<file path="config.mk">
export PLATFORM = ihp-sg13g2
export DESIGN_NAME = shift_mult_controller_flat
export DESIGN_NICKNAME = d
export VERILOG_FILES = /design/src/rtl/shift_mult_pkg.sv /design/src/rtl/shift_mult_controller_if.sv /design/src/rtl/shift_mult_controller.sv /design/src/flat_wrapper.sv
export SDC_FILE = /design/constraint.sdc
export NUM_CORES = 1
export LEC_CHECK = 0
export BUFFER_PORTS_ARGS = -buffer_cell sg13g2_buf_2
export CAP_MARGIN = 15
export CORE_AREA = 18 18 81 84
export DETAILED_ROUTE_END_ITERATION = 6
export DIE_AREA = 0 0 99 102
export SKIP_CTS_REPAIR_TIMING = 1
export SLEW_MARGIN = 20
export SYNTH_ARGS = -nofsm -noshare
export SYNTH_HDL_FRONTEND = slang
export SYNTH_SLANG_ARGS = --single-unit
</file>
<file path="constraint.sdc">
create_clock -name clock -period 1.05 [get_ports clock]
set_clock_uncertainty 0.1 [all_clocks]
set_input_delay 0.21 -clock clock [delete_from_list [all_inputs] [get_ports clock]]
set_output_delay 0.21 -clock clock [all_outputs]
set_load 0.02 [all_outputs]
</file>
<file path="src/rtl/shift_mult_pkg.sv">
// Shared definitions for the shift-add multiplier: controller state encoding
// and the default operand width used by the register, controller and top level.
package shift_mult_pkg;

  localparam int MULT_N = 4;

  typedef enum logic [2:0] {
    IDLE  = 3'd0,
    INIT  = 3'd1,
    EVAL  = 3'd2,
    ADD   = 3'd3,
    SHIFT = 3'd4,
    DONE  = 3'd5
  } state_t;

endpackage

</file>
<file path="src/rtl/shift_mult_controller_if.sv">
// Control bundle between the shift-add sequencer and the A/Q/C datapath register.
// Handshake: start is a level request sampled only while idle; done is a one-cycle pulse.
interface shift_mult_controller_if
  import shift_mult_pkg::*;
#(
  parameter int N = MULT_N
);

  localparam int CW = (N > 1) ? $clog2(N) : 1;

  logic          start;
  logic          abort;
  logic          q0;
  logic          init;
  logic          add;
  logic          shift;
  logic          busy;
  logic          done;
  logic [CW-1:0] count;

  modport slave (
    input  start, abort, q0,
    output init, add, shift, busy, done, count
  );

  modport master (
    output start, abort, q0,
    input  init, add, shift, busy, done, count
  );

endinterface

</file>
<file path="src/rtl/shift_mult_controller.sv">
// Sequencing FSM for the shift-add multiplier: init, then per multiplier bit
// an optional add (when Q[0]=1) followed by a shift, then a one-cycle done.
module shift_mult_controller
  import shift_mult_pkg::*;
#(
  parameter int N = MULT_N
)
(
  input  logic                  clock,
  input  logic                  reset,
  shift_mult_controller_if.slave bus,
  output state_t                o_state
);

  localparam int            CW   = (N > 1) ? $clog2(N) : 1;
  localparam logic [CW-1:0] LAST = CW'(N - 1);

  state_t        r_state;
  state_t        w_next;
  logic [CW-1:0] r_count;
  logic [CW-1:0] w_count_next;

  always_ff @(posedge clock or posedge reset) begin
    if (reset) begin
      r_state <= IDLE;
      r_count <= '0;
    end else begin
      r_state <= w_next;
      r_count <= w_count_next;
    end
  end

  always_comb begin
    w_next       = IDLE;
    w_count_next = r_count;
    case (r_state)
      IDLE:  w_next = bus.start ? INIT : IDLE;
      INIT: begin
        w_next       = EVAL;
        w_count_next = '0;
      end
      EVAL:  w_next = bus.q0 ? ADD : SHIFT;
      ADD:   w_next = SHIFT;
      SHIFT: begin
        if (r_count == LAST) begin
          w_next = DONE;
        end else begin
          w_next       = EVAL;
          w_count_next = r_count + CW'(1);
        end
      end
      DONE: begin
        w_next       = IDLE;
        w_count_next = '0;
      end
      default: begin
        w_next       = IDLE;
        w_count_next = '0;
      end
    endcase
    // Abort overrides every busy state; the op decoded this cycle still completes.
    if (r_state != IDLE && bus.abort) begin
      w_next       = IDLE;
      w_count_next = '0;
    end
  end

  assign bus.init  = (r_state == INIT);
  assign bus.add   = (r_state == ADD);
  assign bus.shift = (r_state == SHIFT);
  assign bus.done  = (r_state == DONE);
  assign bus.busy  = (r_state == INIT) || (r_state == EVAL) || (r_state == ADD) ||
                     (r_state == SHIFT) || (r_state == DONE);
  assign bus.count = r_count;
  assign o_state   = r_state;

endmodule

</file>
<file path="src/flat_wrapper.sv">
// flat-port wrapper written by rule: the top's interface ports become plain ports
module shift_mult_controller_flat import shift_mult_pkg::*;
#(
  parameter int N = MULT_N
)
  (clock, reset, o_state, bus_start, bus_abort, bus_q0, bus_init, bus_add, bus_shift, bus_busy, bus_done, bus_count);
  shift_mult_controller_if #(.N(N)) bus_i ();
  input  logic clock;
  input  logic reset;
  output state_t o_state;
  input wire logic [$bits(bus_i.start)-1:0] bus_start;
  input wire logic [$bits(bus_i.abort)-1:0] bus_abort;
  input wire logic [$bits(bus_i.q0)-1:0] bus_q0;
  output wire logic [$bits(bus_i.init)-1:0] bus_init;
  output wire logic [$bits(bus_i.add)-1:0] bus_add;
  output wire logic [$bits(bus_i.shift)-1:0] bus_shift;
  output wire logic [$bits(bus_i.busy)-1:0] bus_busy;
  output wire logic [$bits(bus_i.done)-1:0] bus_done;
  output wire logic [$bits(bus_i.count)-1:0] bus_count;
  assign bus_i.start = bus_start;
  assign bus_i.abort = bus_abort;
  assign bus_i.q0 = bus_q0;
  assign bus_init = bus_i.init;
  assign bus_add = bus_i.add;
  assign bus_shift = bus_i.shift;
  assign bus_busy = bus_i.busy;
  assign bus_done = bus_i.done;
  assign bus_count = bus_i.count;
  shift_mult_controller #(.N(N)) u_core (.clock(clock), .reset(reset), .bus(bus_i), .o_state(o_state));
endmodule
</file>
== After elaboration in Yosys (flattened, before gate mapping) ==
Index checks and enable logic that the tools add are counted.

* Memories: 0
* Register bits after elaboration: 5
* Memory bits (writable): 0
* Bits in read-only memories: 0
* Word-level logic and storage cells: 28
* Input bits: 5
* Bits in latches: 0

* $add $sub $neg: 1
* Mux-type cells: 8
* Shift-type cells: 0
* Eq/ne operators: 8
* Div/mod/pow operators: 0
* Reduce and logical (&&, ||, !) cells: 9
* Multipliers: 0
* Order comparisons: 0
* Bitwise logic cells: 0

{| class="wikitable"
|+ Operator list
! kind !! count
|-
| 3-bit case mux with 5 select lines || 1
|-
| 3-bit 2-to-1 mux || 3
|-
| 3-bit by 2-bit == test with 1-bit output (second input constant) || 2
|-
| 3-bit == test (second input constant) || 2
|-
| 1-bit logical OR || 4
|-
| 2-bit 2-to-1 mux || 2
|-
| 2-bit case mux with 2 select lines || 1
|-
| 3-bit by 1-bit == test with 1-bit output (second input constant) || 1
|-
| 3-bit zero test || 1
|-
| 3-bit != test (second input constant) || 1
|-
| 3-bit nonzero test || 1
|-
| 3-bit OR reduction || 1
|-
| 2-bit by 1-bit adder with 2-bit output (second input constant) || 1
|-
| 2-bit == test (second input constant) || 1
|-
| 2-bit by 1-bit != test with 1-bit output (second input constant) || 1
|-
| 2-bit AND reduction || 1
|-
| 1-bit logical AND || 1
|-
| 1-bit 2-to-1 mux || 1
|}

== Logic depth before layout (Yosys ltp) ==
Gate-level depths: netlist of run 1.

* Word-level depth: 5
* Gate-level depth with buffers: 4
* Gate-level depth less buffers: 3

== Least setup slack after synthesis of run 1 ==
Ideal clock, no wire load.

* Kind: register to output
* Start: reg u_core.r_state[1], in the netlist u_core.o_state[1]
* End: out bus_add
* Cell stages (with the launch flop): 4
* Arrival: 0.642 ns
* Data required time: 0.740 ns
* Path slack: 0.098 ns
* Cells stage by stage: dfrbpq_1 -> buf_16 -> nor2b_2 -> and2_1

* Cells in the longest elaborated chain, start to end: 1

{| class="wikitable"
|+ Ends and longest elaborated chain
! what !! line !! source
|-
| start: declaration || shift_mult_controller.sv:18 || <nowiki>state_t r_state;</nowiki>
|-
| start signal: assignment || shift_mult_controller.sv:28 || <nowiki>r_state <= w_next;</nowiki>
|-
| 3-bit by 2-bit == test with 1-bit output || shift_mult_controller.sv:69 || <nowiki>assign bus.add = (r_state == ADD);</nowiki>
|-
| end: declaration || flat_wrapper.sv:15 || <nowiki>output wire logic [$bits(bus_i.add)-1:0] bus_add;</nowiki>
|}

No other way between the ends.

== Worst setup path in the final report of run 1 ==
* Start: reg u_core.r_state[1], in the netlist u_core.o_state[1]
* End: out bus_shift

* Cells in the longest elaborated chain, start to end: 1

{| class="wikitable"
|+ Ends and longest elaborated chain
! what !! line !! source
|-
| 3-bit == test || shift_mult_controller.sv:70 || <nowiki>assign bus.shift = (r_state == SHIFT);</nowiki>
|-
| end: declaration || flat_wrapper.sv:16 || <nowiki>output wire logic [$bits(bus_i.shift)-1:0] bus_shift;</nowiki>
|}

No other way between the ends.

==> impl_metrics.yaml, run 1 <==
status:
  result_of_the_run: "completed"
critical_path:
  critical-path-slowest-cell: "sg13g2_dfrbpq_2"
  worstPathMaxFanout: 7
  r2r_setup_slack_ns: 0.15
  timing.rr.start: "u_core.o_state[2]$_DFF_PP0_"
  delay_of_the_slowest_cell_on_the_worst_path_ns: 0.22
  timing.critical_path.from_type: "flip-flop"
  required_ns: 0.74
  signal_arrival_time_at_the_worst_endpoint_ns: 0.69
  critical_path_cell_by_cell: "nor2_2 > nand2_1 > inv_1 > buf_2"
  category_of_the_critical_setup_timing_path: "flip-flop to primary output"
  worst_setup_path_end_kind: "primary output"
  worst_r2r_dst: "u_core.o_state[0]$_DFF_PP0_"
  timing.reg2reg.worst_path_depth: 4
floorplanning:
  initial_utilization_pct: 16.0
  num_tap_cells: 0
  placeable_core_region_mm2: 0.00401
  floorplan.die_area_mm2: 0.0101
  i_o_pins: 15
  die_h_um: 102
  die_w_um: 99
  std_cell_rows: 17
timing:
  top_achievable_clock_speed_mhz: 996
  timing.final.crit_period_ns: 1.00
  fanout_violations: 0
  final-hold-violation-count: 0
  slew_headroom_pct: 95.0
  hold_ws_ns: 0.136
  setup-violations-final: 0
  period_share_pct: 95.6
  tightest_slew_ns: 0.125
  slew_violations: 0
cells_and_area:
  sequential_cell_area_um2: 250
  multi_input_comb_area_um2: 319
  share_of_layout_cells_above_drive_strength_1_pct: 38.6
  syn_to_final_growth_pct: 31.6
  final_nets: 76
  n_antenna_cell: 0
  layout.filler_cells: 311
cts:
  htreeDepth: 1
  tritoncts: "done"
  clock_latency_ns: 0.14
  clk_transition_reported_paths_ns: 0.04
  cts_root_buffer: "sg13g2_buf_2"
  number_of_clock_sinks: 5
  clock_path_buffers: 2
  cts_inserted_buffers: 3
detailed_routing:
  remaining_drc_errors: 0
  wl_metal2_um: 723
  post_drt_via_cell_ratio: 5.26
  detail_route.iter0.violations: 16
  wl_metal3_um: 819
  final_antenna_net_count: 0
  detail_route.first_pass.iterations: 4
  route.final.wire_length_um: 1560
  topRoutingLayerUsed: "Metal4"
  route.metal4.wl_um: 16
  route.detailed.wl_per_inst_um: 22.3
  vias: 368
yosys:
  mappedNetlistArea_um2: 642
  synth_most_common_cell: "sg13g2_dfrbpq_1"
  dominant_combinational_cell_family_by_area_after_synthesis: "simple AND/OR/NAND/NOR gates"
  synthesized_flop_and_latch_total: 5
  synth_compound_gate_area_share_pct: 16.9
  post_synth_num_cell_types: 20
  synth.yosys.warnings: 1
  top_flip_flop_cell_by_instance_count_after_synthesis: "sg13g2_dfrbpq_1"
  yosys-mux-area-fraction_pct: 3.11
  yosys.area_share.xor_xnor_pct: 0
  synth_fp_nets: 48
  synth_simple_gate_area_share_pct: 29.1
  synth.top_cells.by_count: "sg13g2_dfrbpq_1 (5), sg13g2_a21oi_1 (4), sg13g2_inv_1 (4), sg13g2_nor2b_1 (4)"
  share_of_yosys_cell_area_claimed_by_the_top_area_cell_type_pct: 38.1
  synthCells: 43
  synth_largest_area_cell: "sg13g2_dfrbpq_1"
  most_area_consuming_cells_after_synthesis: "sg13g2_dfrbpq_1 (38%), sg13g2_buf_16 (7.1%), sg13g2_a21oi_1 (5.7%)"
  synth-seq-area-share_pct: 38.1
  syn_avg_cell_area_um2: 14.9
power:
  power_mw: 0.702
  p_per_area_mw_per_mm2: 831
  max_ir_drop_vdd_mv: 4.60
  total_leakage_power_nw: 197
global_route:
  pin_count_of_the_biggest_net_entering_global_routing: 9
  grt_first_pass_wirelength_um: 2220
  grt_pass1_vias: 368
  antenna_found_initial: 0
  gr-usage-all-layers_pct: 2.11
  global_route.overflow_total: 0
min_path:
  worst_hold_path.endpoint: "u_core.o_state[2]$_DFF_PP0_"
  hold_class: "input port to flip-flop"
  worst_hold_startpoint: "bus_abort"
  holdPathStages: 2
placed_design:
  portBuffers: 14
  dp_hpwl_um: 1120
  gp_congestion: 0.473
flow_run:
  maxCapViolCount: 0
worst max-delay path by stage:
stage	start	cells after the start	endpoint	slack (ns)
after floorplan	u_core.o_state[1]$_DFF_PP0_	3	bus_add	0.1
after global placement	u_core.o_state[0]$_DFF_PP0_	3	bus_init	0.13
after detailed placement	u_core.o_state[2]$_DFF_PP0_	4	bus_shift	0.13
after CTS	u_core.o_state[2]$_DFF_PP0_	4	bus_shift	-0.04
after global routing	u_core.o_state[1]$_DFF_PP0_	4	bus_shift	-0.008
final	u_core.o_state[1]$_DFF_PP0_	4	bus_shift	0.05
cells by family after synthesis:
| logic type | count (synthesis) |
|---|---|
| compound gates | 11 |
| buf+inv | 6 |
| flops | 5 |
| mux | 1 |
| simple gates | 20 |
final cells by class:
class / count / share of cell area [%]
Clock buffer: 3 / 3.22
Clock inverter: 1 / 0.644
Inverter: 4 / 2.58
Multi-Input combinational cell: 32 / 37.8
Sequential cell: 5 / 29.6
Timing Repair Buffer: 25 / 26.2
layout by cell type (no fill, tap or decap), types with 2 or more instances in the layout:
cell,synthesis,final
sg13g2_a21oi_1,4,4
sg13g2_dfrbpq_1,5,2
sg13g2_nor2b_2,1,2
sg13g2_a22oi_1,3,3
sg13g2_buf_1,0,9
sg13g2_and2_1,3,3
sg13g2_nand2_1,3,3
sg13g2_nor2_1,2,2
sg13g2_inv_1,4,5
sg13g2_buf_2,0,17
sg13g2_dfrbpq_2,0,3
sg13g2_nand3_1,2,2
sg13g2_nor2b_1,4,3
sg13g2_buf_4,1,2
sg13g2_o21ai_1,3,3
worst max-delay path: cells and delay by family, from the launching register on:
family	cells	cell delay [ns]
buf+inv	2	0.14
flops	1	0.22
simple gates	2	0.20
where the power goes:
part | internal, mW | switching [mW]
combinational | 0.127 | 0.140
sequential | 0.302 | 0.0279
clock | 0.0588 | 0.0473
total | 0.488 | 0.215
sequential cells by signal, summed over array words and instances (netlist names):
register          flops
u_core.o_state        3
u_core.bus.count      2
metal layers:
| layer | track usage, % | up-vias |
|---|---|---|
| Metal1 | - | 203 |
| Metal2 | 4.28 | 161 |
| Metal3 | 4.12 | 4 |
| Metal4 | 0 | 0 |
| Metal5 | 0 | - |
metrics by stage:
step	area, um^2	instances	worst slack, ns	utilization (%)	setup TNS [ns]
global placement	726	57	0.128	18.1	0
global route	846	70	-0.00822	21.1	-0.00822
finish	846	70	0.0465	21.1	0
detailed placement	726	57	0.131	18.1	0
CTS	758	61	-0.0410	18.9	-0.133
floorplan	642	43	0.0984	-	0
(Power assumes the default switching activity.)
==> inputs of run 2 (changes only) <==
- ABC_AREA: not set -> 1
==> impl_metrics.yaml, run 2 <==
timing:
  top_achievable_clock_speed_mhz: 989
  layout_setup_ws_ns: 0.0392
  rsz_0062_raised_after_global_routing: "true"
  slew_violations: 0
  period_share_pct: 96.3
  setup_total_negative_slack_ns: 0
  final-hold-violation-count: 0
  tightest_slew_ns: 0.136
  fanout_violations: 0
  timing.final.crit_period_ns: 1.01
  slew_headroom_pct: 94.6
  setup-violations-final: 0
  hold_ws_ns: 0.184
power:
  internal-power_mw: 0.586
  max_ir_drop_vdd_mv: 8.32
  seq_power_share_pct: 40.9
  pwr-share-clk_pct: 11.0
  share_of_total_power_consumed_by_net_switching_pct: 38.7
  power_mw: 0.956
  p_per_area_mw_per_mm2: 1170
  comb_power_share_pct: 48.1
  total_leakage_power_nw: 200
  power.net_switching_mw: 0.370
cells_and_area:
  syn_to_final_growth_pct: 44.1
  share_of_layout_cells_above_drive_strength_1_pct: 43.7
  stdcell_area_um2: 818
  layout.cells.most_common_list: "sg13g2_buf_2 (18), sg13g2_inv_1 (8), sg13g2_nand3_1 (6)"
  finalNonFillerCells: 71
  final_nets: 77
  largest_register_ffs: 3
  n_antenna_cell: 0
  utilization_pct: 20.4
  layout_commonest_cell: "sg13g2_buf_2"
  layout.filler_cells: 305
floorplanning:
  std_cell_rows: 17
  placeable_core_region_mm2: 0.00401
  i_o_pins: 15
  die_w_um: 99
  num_tap_cells: 0
  initial_utilization_pct: 14.2
  die_h_um: 102
  floorplan.die_area_mm2: 0.0101
detailed_routing:
  route.detailed.wl_per_inst_um: 20.7
  remaining_drc_errors: 0
  vias: 367
  final_antenna_net_count: 0
  post_drt_via_cell_ratio: 5.17
  detail_route.iter0.violations: 21
  route.final.wire_length_um: 1470
  detail_route.first_pass.iterations: 3
critical_path:
  timing.rr.start: "u_core.o_state[1]$_DFF_PP0_"
  worstPathMaxFanout: 6
  critical_path_cell_by_cell: "nor2_2 > nand2_2 > inv_2 > a21oi_1 > buf_2"
  timing.critical_path.max_delay_family: "flip-flops"
  critical_path.n_buffers_inverters: 2
  signal_arrival_time_at_the_worst_endpoint_ns: 0.70
  delay_of_the_slowest_cell_on_the_worst_path_ns: 0.21
  setup.worst_path.start: "u_core.o_state[1]$_DFF_PP0_"
  worst_setup_path_end_kind: "primary output"
  critical-path-slowest-cell: "sg13g2_dfrbpq_2"
  required_ns: 0.74
  timing.critical_path.from_type: "flip-flop"
  category_of_the_critical_setup_timing_path: "flip-flop to primary output"
yosys:
  synthCells: 46
  synth-seq-area-share_pct: 43.1
  top_flip_flop_cell_by_instance_count_after_synthesis: "sg13g2_dfrbpq_1"
  most_area_consuming_cells_after_synthesis: "sg13g2_dfrbpq_1 (43%), sg13g2_inv_1 (9.6%), sg13g2_nand3_1 (9.6%)"
  synth_most_common_cell: "sg13g2_inv_1"
  synthesized_flop_and_latch_total: 5
  post_synth_num_cell_types: 13
  mappedNetlistArea_um2: 568
  synth_fp_nets: 51
  synth.yosys.warnings: 1
  synth_largest_area_cell: "sg13g2_dfrbpq_1"
  share_of_yosys_cell_area_claimed_by_the_top_area_cell_type_pct: 43.1
  synth.top_cells.by_count: "sg13g2_inv_1 (10), sg13g2_nand2_1 (6), sg13g2_nand3_1 (6), sg13g2_dfrbpq_1 (5), sg13g2_nor2_1 (5)"
  syn_avg_cell_area_um2: 12.3
min_path:
  worst_hold_startpoint: "bus_abort"
  hold_class: "input port to flip-flop"
global_route:
  global_route.overflow_total: 0
  grt_first_pass_wirelength_um: 2020
  gr-usage-all-layers_pct: 2.03
  antenna_found_initial: 0
  pin_count_of_the_biggest_net_entering_global_routing: 8
  grt_pass1_vias: 327
cts:
  clock_path_buffers: 2
  cts_root_buffer: "sg13g2_buf_2"
  tritoncts: "done"
  clk_transition_reported_paths_ns: 0.04
  htreeDepth: 1
  cts_inserted_buffers: 3
  clock_latency_ns: 0.14
  number_of_clock_sinks: 5
placed_design:
  portBuffers: 14
  gp_congestion: 0.447
  dp_hpwl_um: 1110
  placed_cells: 60
  dpl_worst_slack_ns: 0.0710
  placedInstanceArea_um2: 695
flow_run:
  maxCapViolCount: 0
status:
  result_of_the_run: "completed"
==> run 2: power by group through the flow <==
stage | Clock [mW] | Combinational [mW] | Sequential [mW]
final | 0.105 | 0.460 | 0.391
after global routing | 0.121 | 0.504 | 0.396
after detailed placement | 0 | 0.373 | 0.391
after global placement | 0 | 0.368 | 0.387
after CTS | 0.109 | 0.376 | 0.387
after floorplan | 0 | 0.207 | 0.413
==> run 2: final cells by class <==
| type | count | area (um^2) | area share (%) |
|---|---|---|---|
| repair buffers | 21 | 196 | 23.9 |
| inverters | 11 | 67.1 | 8.20 |
| clock buffers | 3 | 27.2 | 3.33 |
| clock inverters | 1 | 5.44 | 0.665 |
| multi-input cells | 30 | 272 | 33.3 |
| flip-flops and latches | 5 | 250 | 30.6 |
==> run 2: worst paths after layout <==
kind                                                    to  slack, ns  cells after the start
setup reg to reg           u_core.bus.count[1]$_DFFE_PP0P_       0.08                      7
hold / removal             u_core.bus.count[0]$_DFFE_PP0P_       0.18                      3
setup / recovery                                  bus_busy       0.04                      5
max in group asynchronous      u_core.o_state[0]$_DFF_PP0_       0.56                      2
min in group asynchronous      u_core.o_state[2]$_DFF_PP0_       0.27                      2
hold reg to reg            u_core.bus.count[1]$_DFFE_PP0P_       0.23                      2
==> run 2: worst min-delay path: stages <==
cell and delay (ns):
sg13g2_buf_2 0.06, sg13g2_nand3b_1 0.07, sg13g2_nand2_1 0.05
==> run 2: logic make-up (layout without fill, tap and decap cells) <==
kind of cell	count (synthesis)	in the layout	synth area share (%)
AO/OA/AOI/OAI	6	6	9.58
AND/OR/NAND/NOR	24	24	36.4
buffers and inverters	11	36	10.9
flip-flops	5	5	43.1
==> run 2: per-layer routing <==
layer | up-vias | routed length [um] | GRT usage, %
Metal5 | - | 0 | 0
Metal4 | 0 | 0 | 0
Metal3 | 0 | 655 | 3.34
Metal2 | 171 | 815 | 4.94
Metal1 | 196 | - | -
==> inputs of run 3 (changes only) <==
- ABC_AREA: 1 -> 0
- SETUP_SLACK_MARGIN: not set -> 0.4
- SLEW_MARGIN: 20 -> not set
==> impl_metrics.yaml, run 3 (synthesis results as in run 1) <==
cts:
  cts_root_buffer: "sg13g2_buf_2"
  clock_path_buffers: 2
  cts_inserted_buffers: 3
  clk_transition_reported_paths_ns: 0.04
  tritoncts: "done"
  clock_latency_ns: 0.14
  htreeDepth: 1
  number_of_clock_sinks: 5
critical_path:
  setup.worst_path.start: "u_core.o_state[0]$_DFF_PP0_"
  required_ns: 0.74
  delay_of_the_slowest_cell_on_the_worst_path_ns: 0.21
  worst_setup_path_end_kind: "primary output"
  r2r_setup_slack_ns: 0.13
  category_of_the_critical_setup_timing_path: "flip-flop to primary output"
  critical-path-slowest-cell: "sg13g2_dfrbpq_2"
  worstPathMaxFanout: 6
  timing.critical_path.from_type: "flip-flop"
  timing.rr.start: "u_core.o_state[1]$_DFF_PP0_"
  critical_path_cell_by_cell: "nor2b_2 > and2_2 > buf_8"
  worst_r2r_dst: "u_core.o_state[0]$_DFF_PP0_"
  timing.reg2reg.worst_path_depth: 5
  signal_arrival_time_at_the_worst_endpoint_ns: 0.69
cells_and_area:
  stdcell_area_mm2: 0.00105
  largest_register_ffs: 3
  finalNonFillerCells: 77
  syn_to_final_growth_pct: 63.0
  layout.cells.most_common_list: "sg13g2_buf_2 (13), sg13g2_buf_1 (13), sg13g2_buf_8 (9)"
  n_antenna_cell: 0
  utilization_pct: 26.1
  share_of_layout_cells_above_drive_strength_1_pct: 50.6
  final_nets: 83
floorplanning:
  die_h_um: 102
  placeable_core_region_mm2: 0.00401
  floorplan.die_area_mm2: 0.0101
  num_tap_cells: 0
  i_o_pins: 15
  initial_utilization_pct: 16.0
  std_cell_rows: 17
  die_w_um: 99
timing:
  fanout_violations: 0
  top_achievable_clock_speed_mhz: 1000
  final-hold-violation-count: 0
  setup-violations-final: 0
  layout_setup_ws_ns: 0.0509
  hold_ws_ns: 0.136
  tightest_slew_ns: 0.129
  slew_headroom_pct: 94.9
  timing.final.crit_period_ns: 0.999
  period_share_pct: 95.2
  rsz_0062_raised_after_global_routing: "true"
  slew_violations: 0
min_path:
  worst_hold_startpoint: "bus_abort"
  holdPathStages: 2
  worst_hold_path.endpoint: "u_core.o_state[1]$_DFF_PP0_"
  hold_class: "input port to flip-flop"
power:
  p_per_area_mw_per_mm2: 776
  total_leakage_power_nw: 193
  max_ir_drop_vdd_mv: 4.84
placed_design:
  dpl_worst_slack_ns: 0.139
  gp_congestion: 0.474
  portBuffers: 14
  placed_cells: 57
  dp_hpwl_um: 1130
  placedInstanceArea_um2: 749
detailed_routing:
  detail_route.first_pass.iterations: 2
  vias: 393
  final_antenna_net_count: 0
  detail_route.iter0.violations: 45
  post_drt_via_cell_ratio: 5.10
  remaining_drc_errors: 0
  route.final.wire_length_um: 1660
  route.detailed.wl_per_inst_um: 21.5
flow_run:
  maxCapViolCount: 0
global_route:
  grt_first_pass_wirelength_um: 2160
  grt_pass1_vias: 376
  antenna_found_initial: 0
  gr-usage-all-layers_pct: 2.02
  global_route.overflow_total: 0
  pin_count_of_the_biggest_net_entering_global_routing: 9
status:
  result_of_the_run: "completed"
==> run 3: worst max-delay path: cells and delay by family, from the launching register on <==
kind,cells,cell delay (ns)
simple gates,2,0.25
flops,1,0.21
buf+inv,1,0.08
==> run 3: report_power, final <==
group / internal, mW / switching, mW
combinational: 0.207 / 0.164
clock: 0.0589 / 0.0492
sequential: 0.303 / 0.0304
total: 0.568 / 0.244
==> run 3: cell type report <==
cell class                 count  area (um^2)
clock buffer                   3         27.2
clock inverter                 1         5.44
fill                         282         2960
inverter                       4         23.6
multi-input combinational     32          339
sequential                     5          254
timing repair buffer          32          397
==> run 3: how the worst max path moves through the flow <==
| stage | endpoint | cells after the start | slack (ns) |
|---|---|---|---|
| 2_1_floorplan | bus_add | 3 | 0.17 |
| 3_3_place_gp | bus_init | 3 | 0.16 |
| 3_5_place_dp | bus_init | 3 | 0.14 |
| 4_1_cts | bus_init | 3 | -0.02 |
| 5_1_grt | bus_init | 3 | 0.001 |
| 6_report | bus_init | 3 | 0.05 |
==> run 3: per-layer routing <==
| layer | global-route usage [%] | wire [um] | up-vias |
|---|---|---|---|
| Metal5 | 0 | 0 | - |
| Metal4 | 0 | 0 | 0 |
| Metal2 | 4.33 | 860 | 175 |
| Metal3 | 3.79 | 794 | 0 |
| Metal1 | - | - | 218 |
==> run 3: metrics by stage <==
stage / setup TNS [ns] / power, mW
floorplan: 0 / 0.523
global placement: 0 / 0.566
detailed placement: 0 / 0.568
CTS: -0.0463 / 0.675
global route: 0 / 0.856
finish: 0 / 0.813
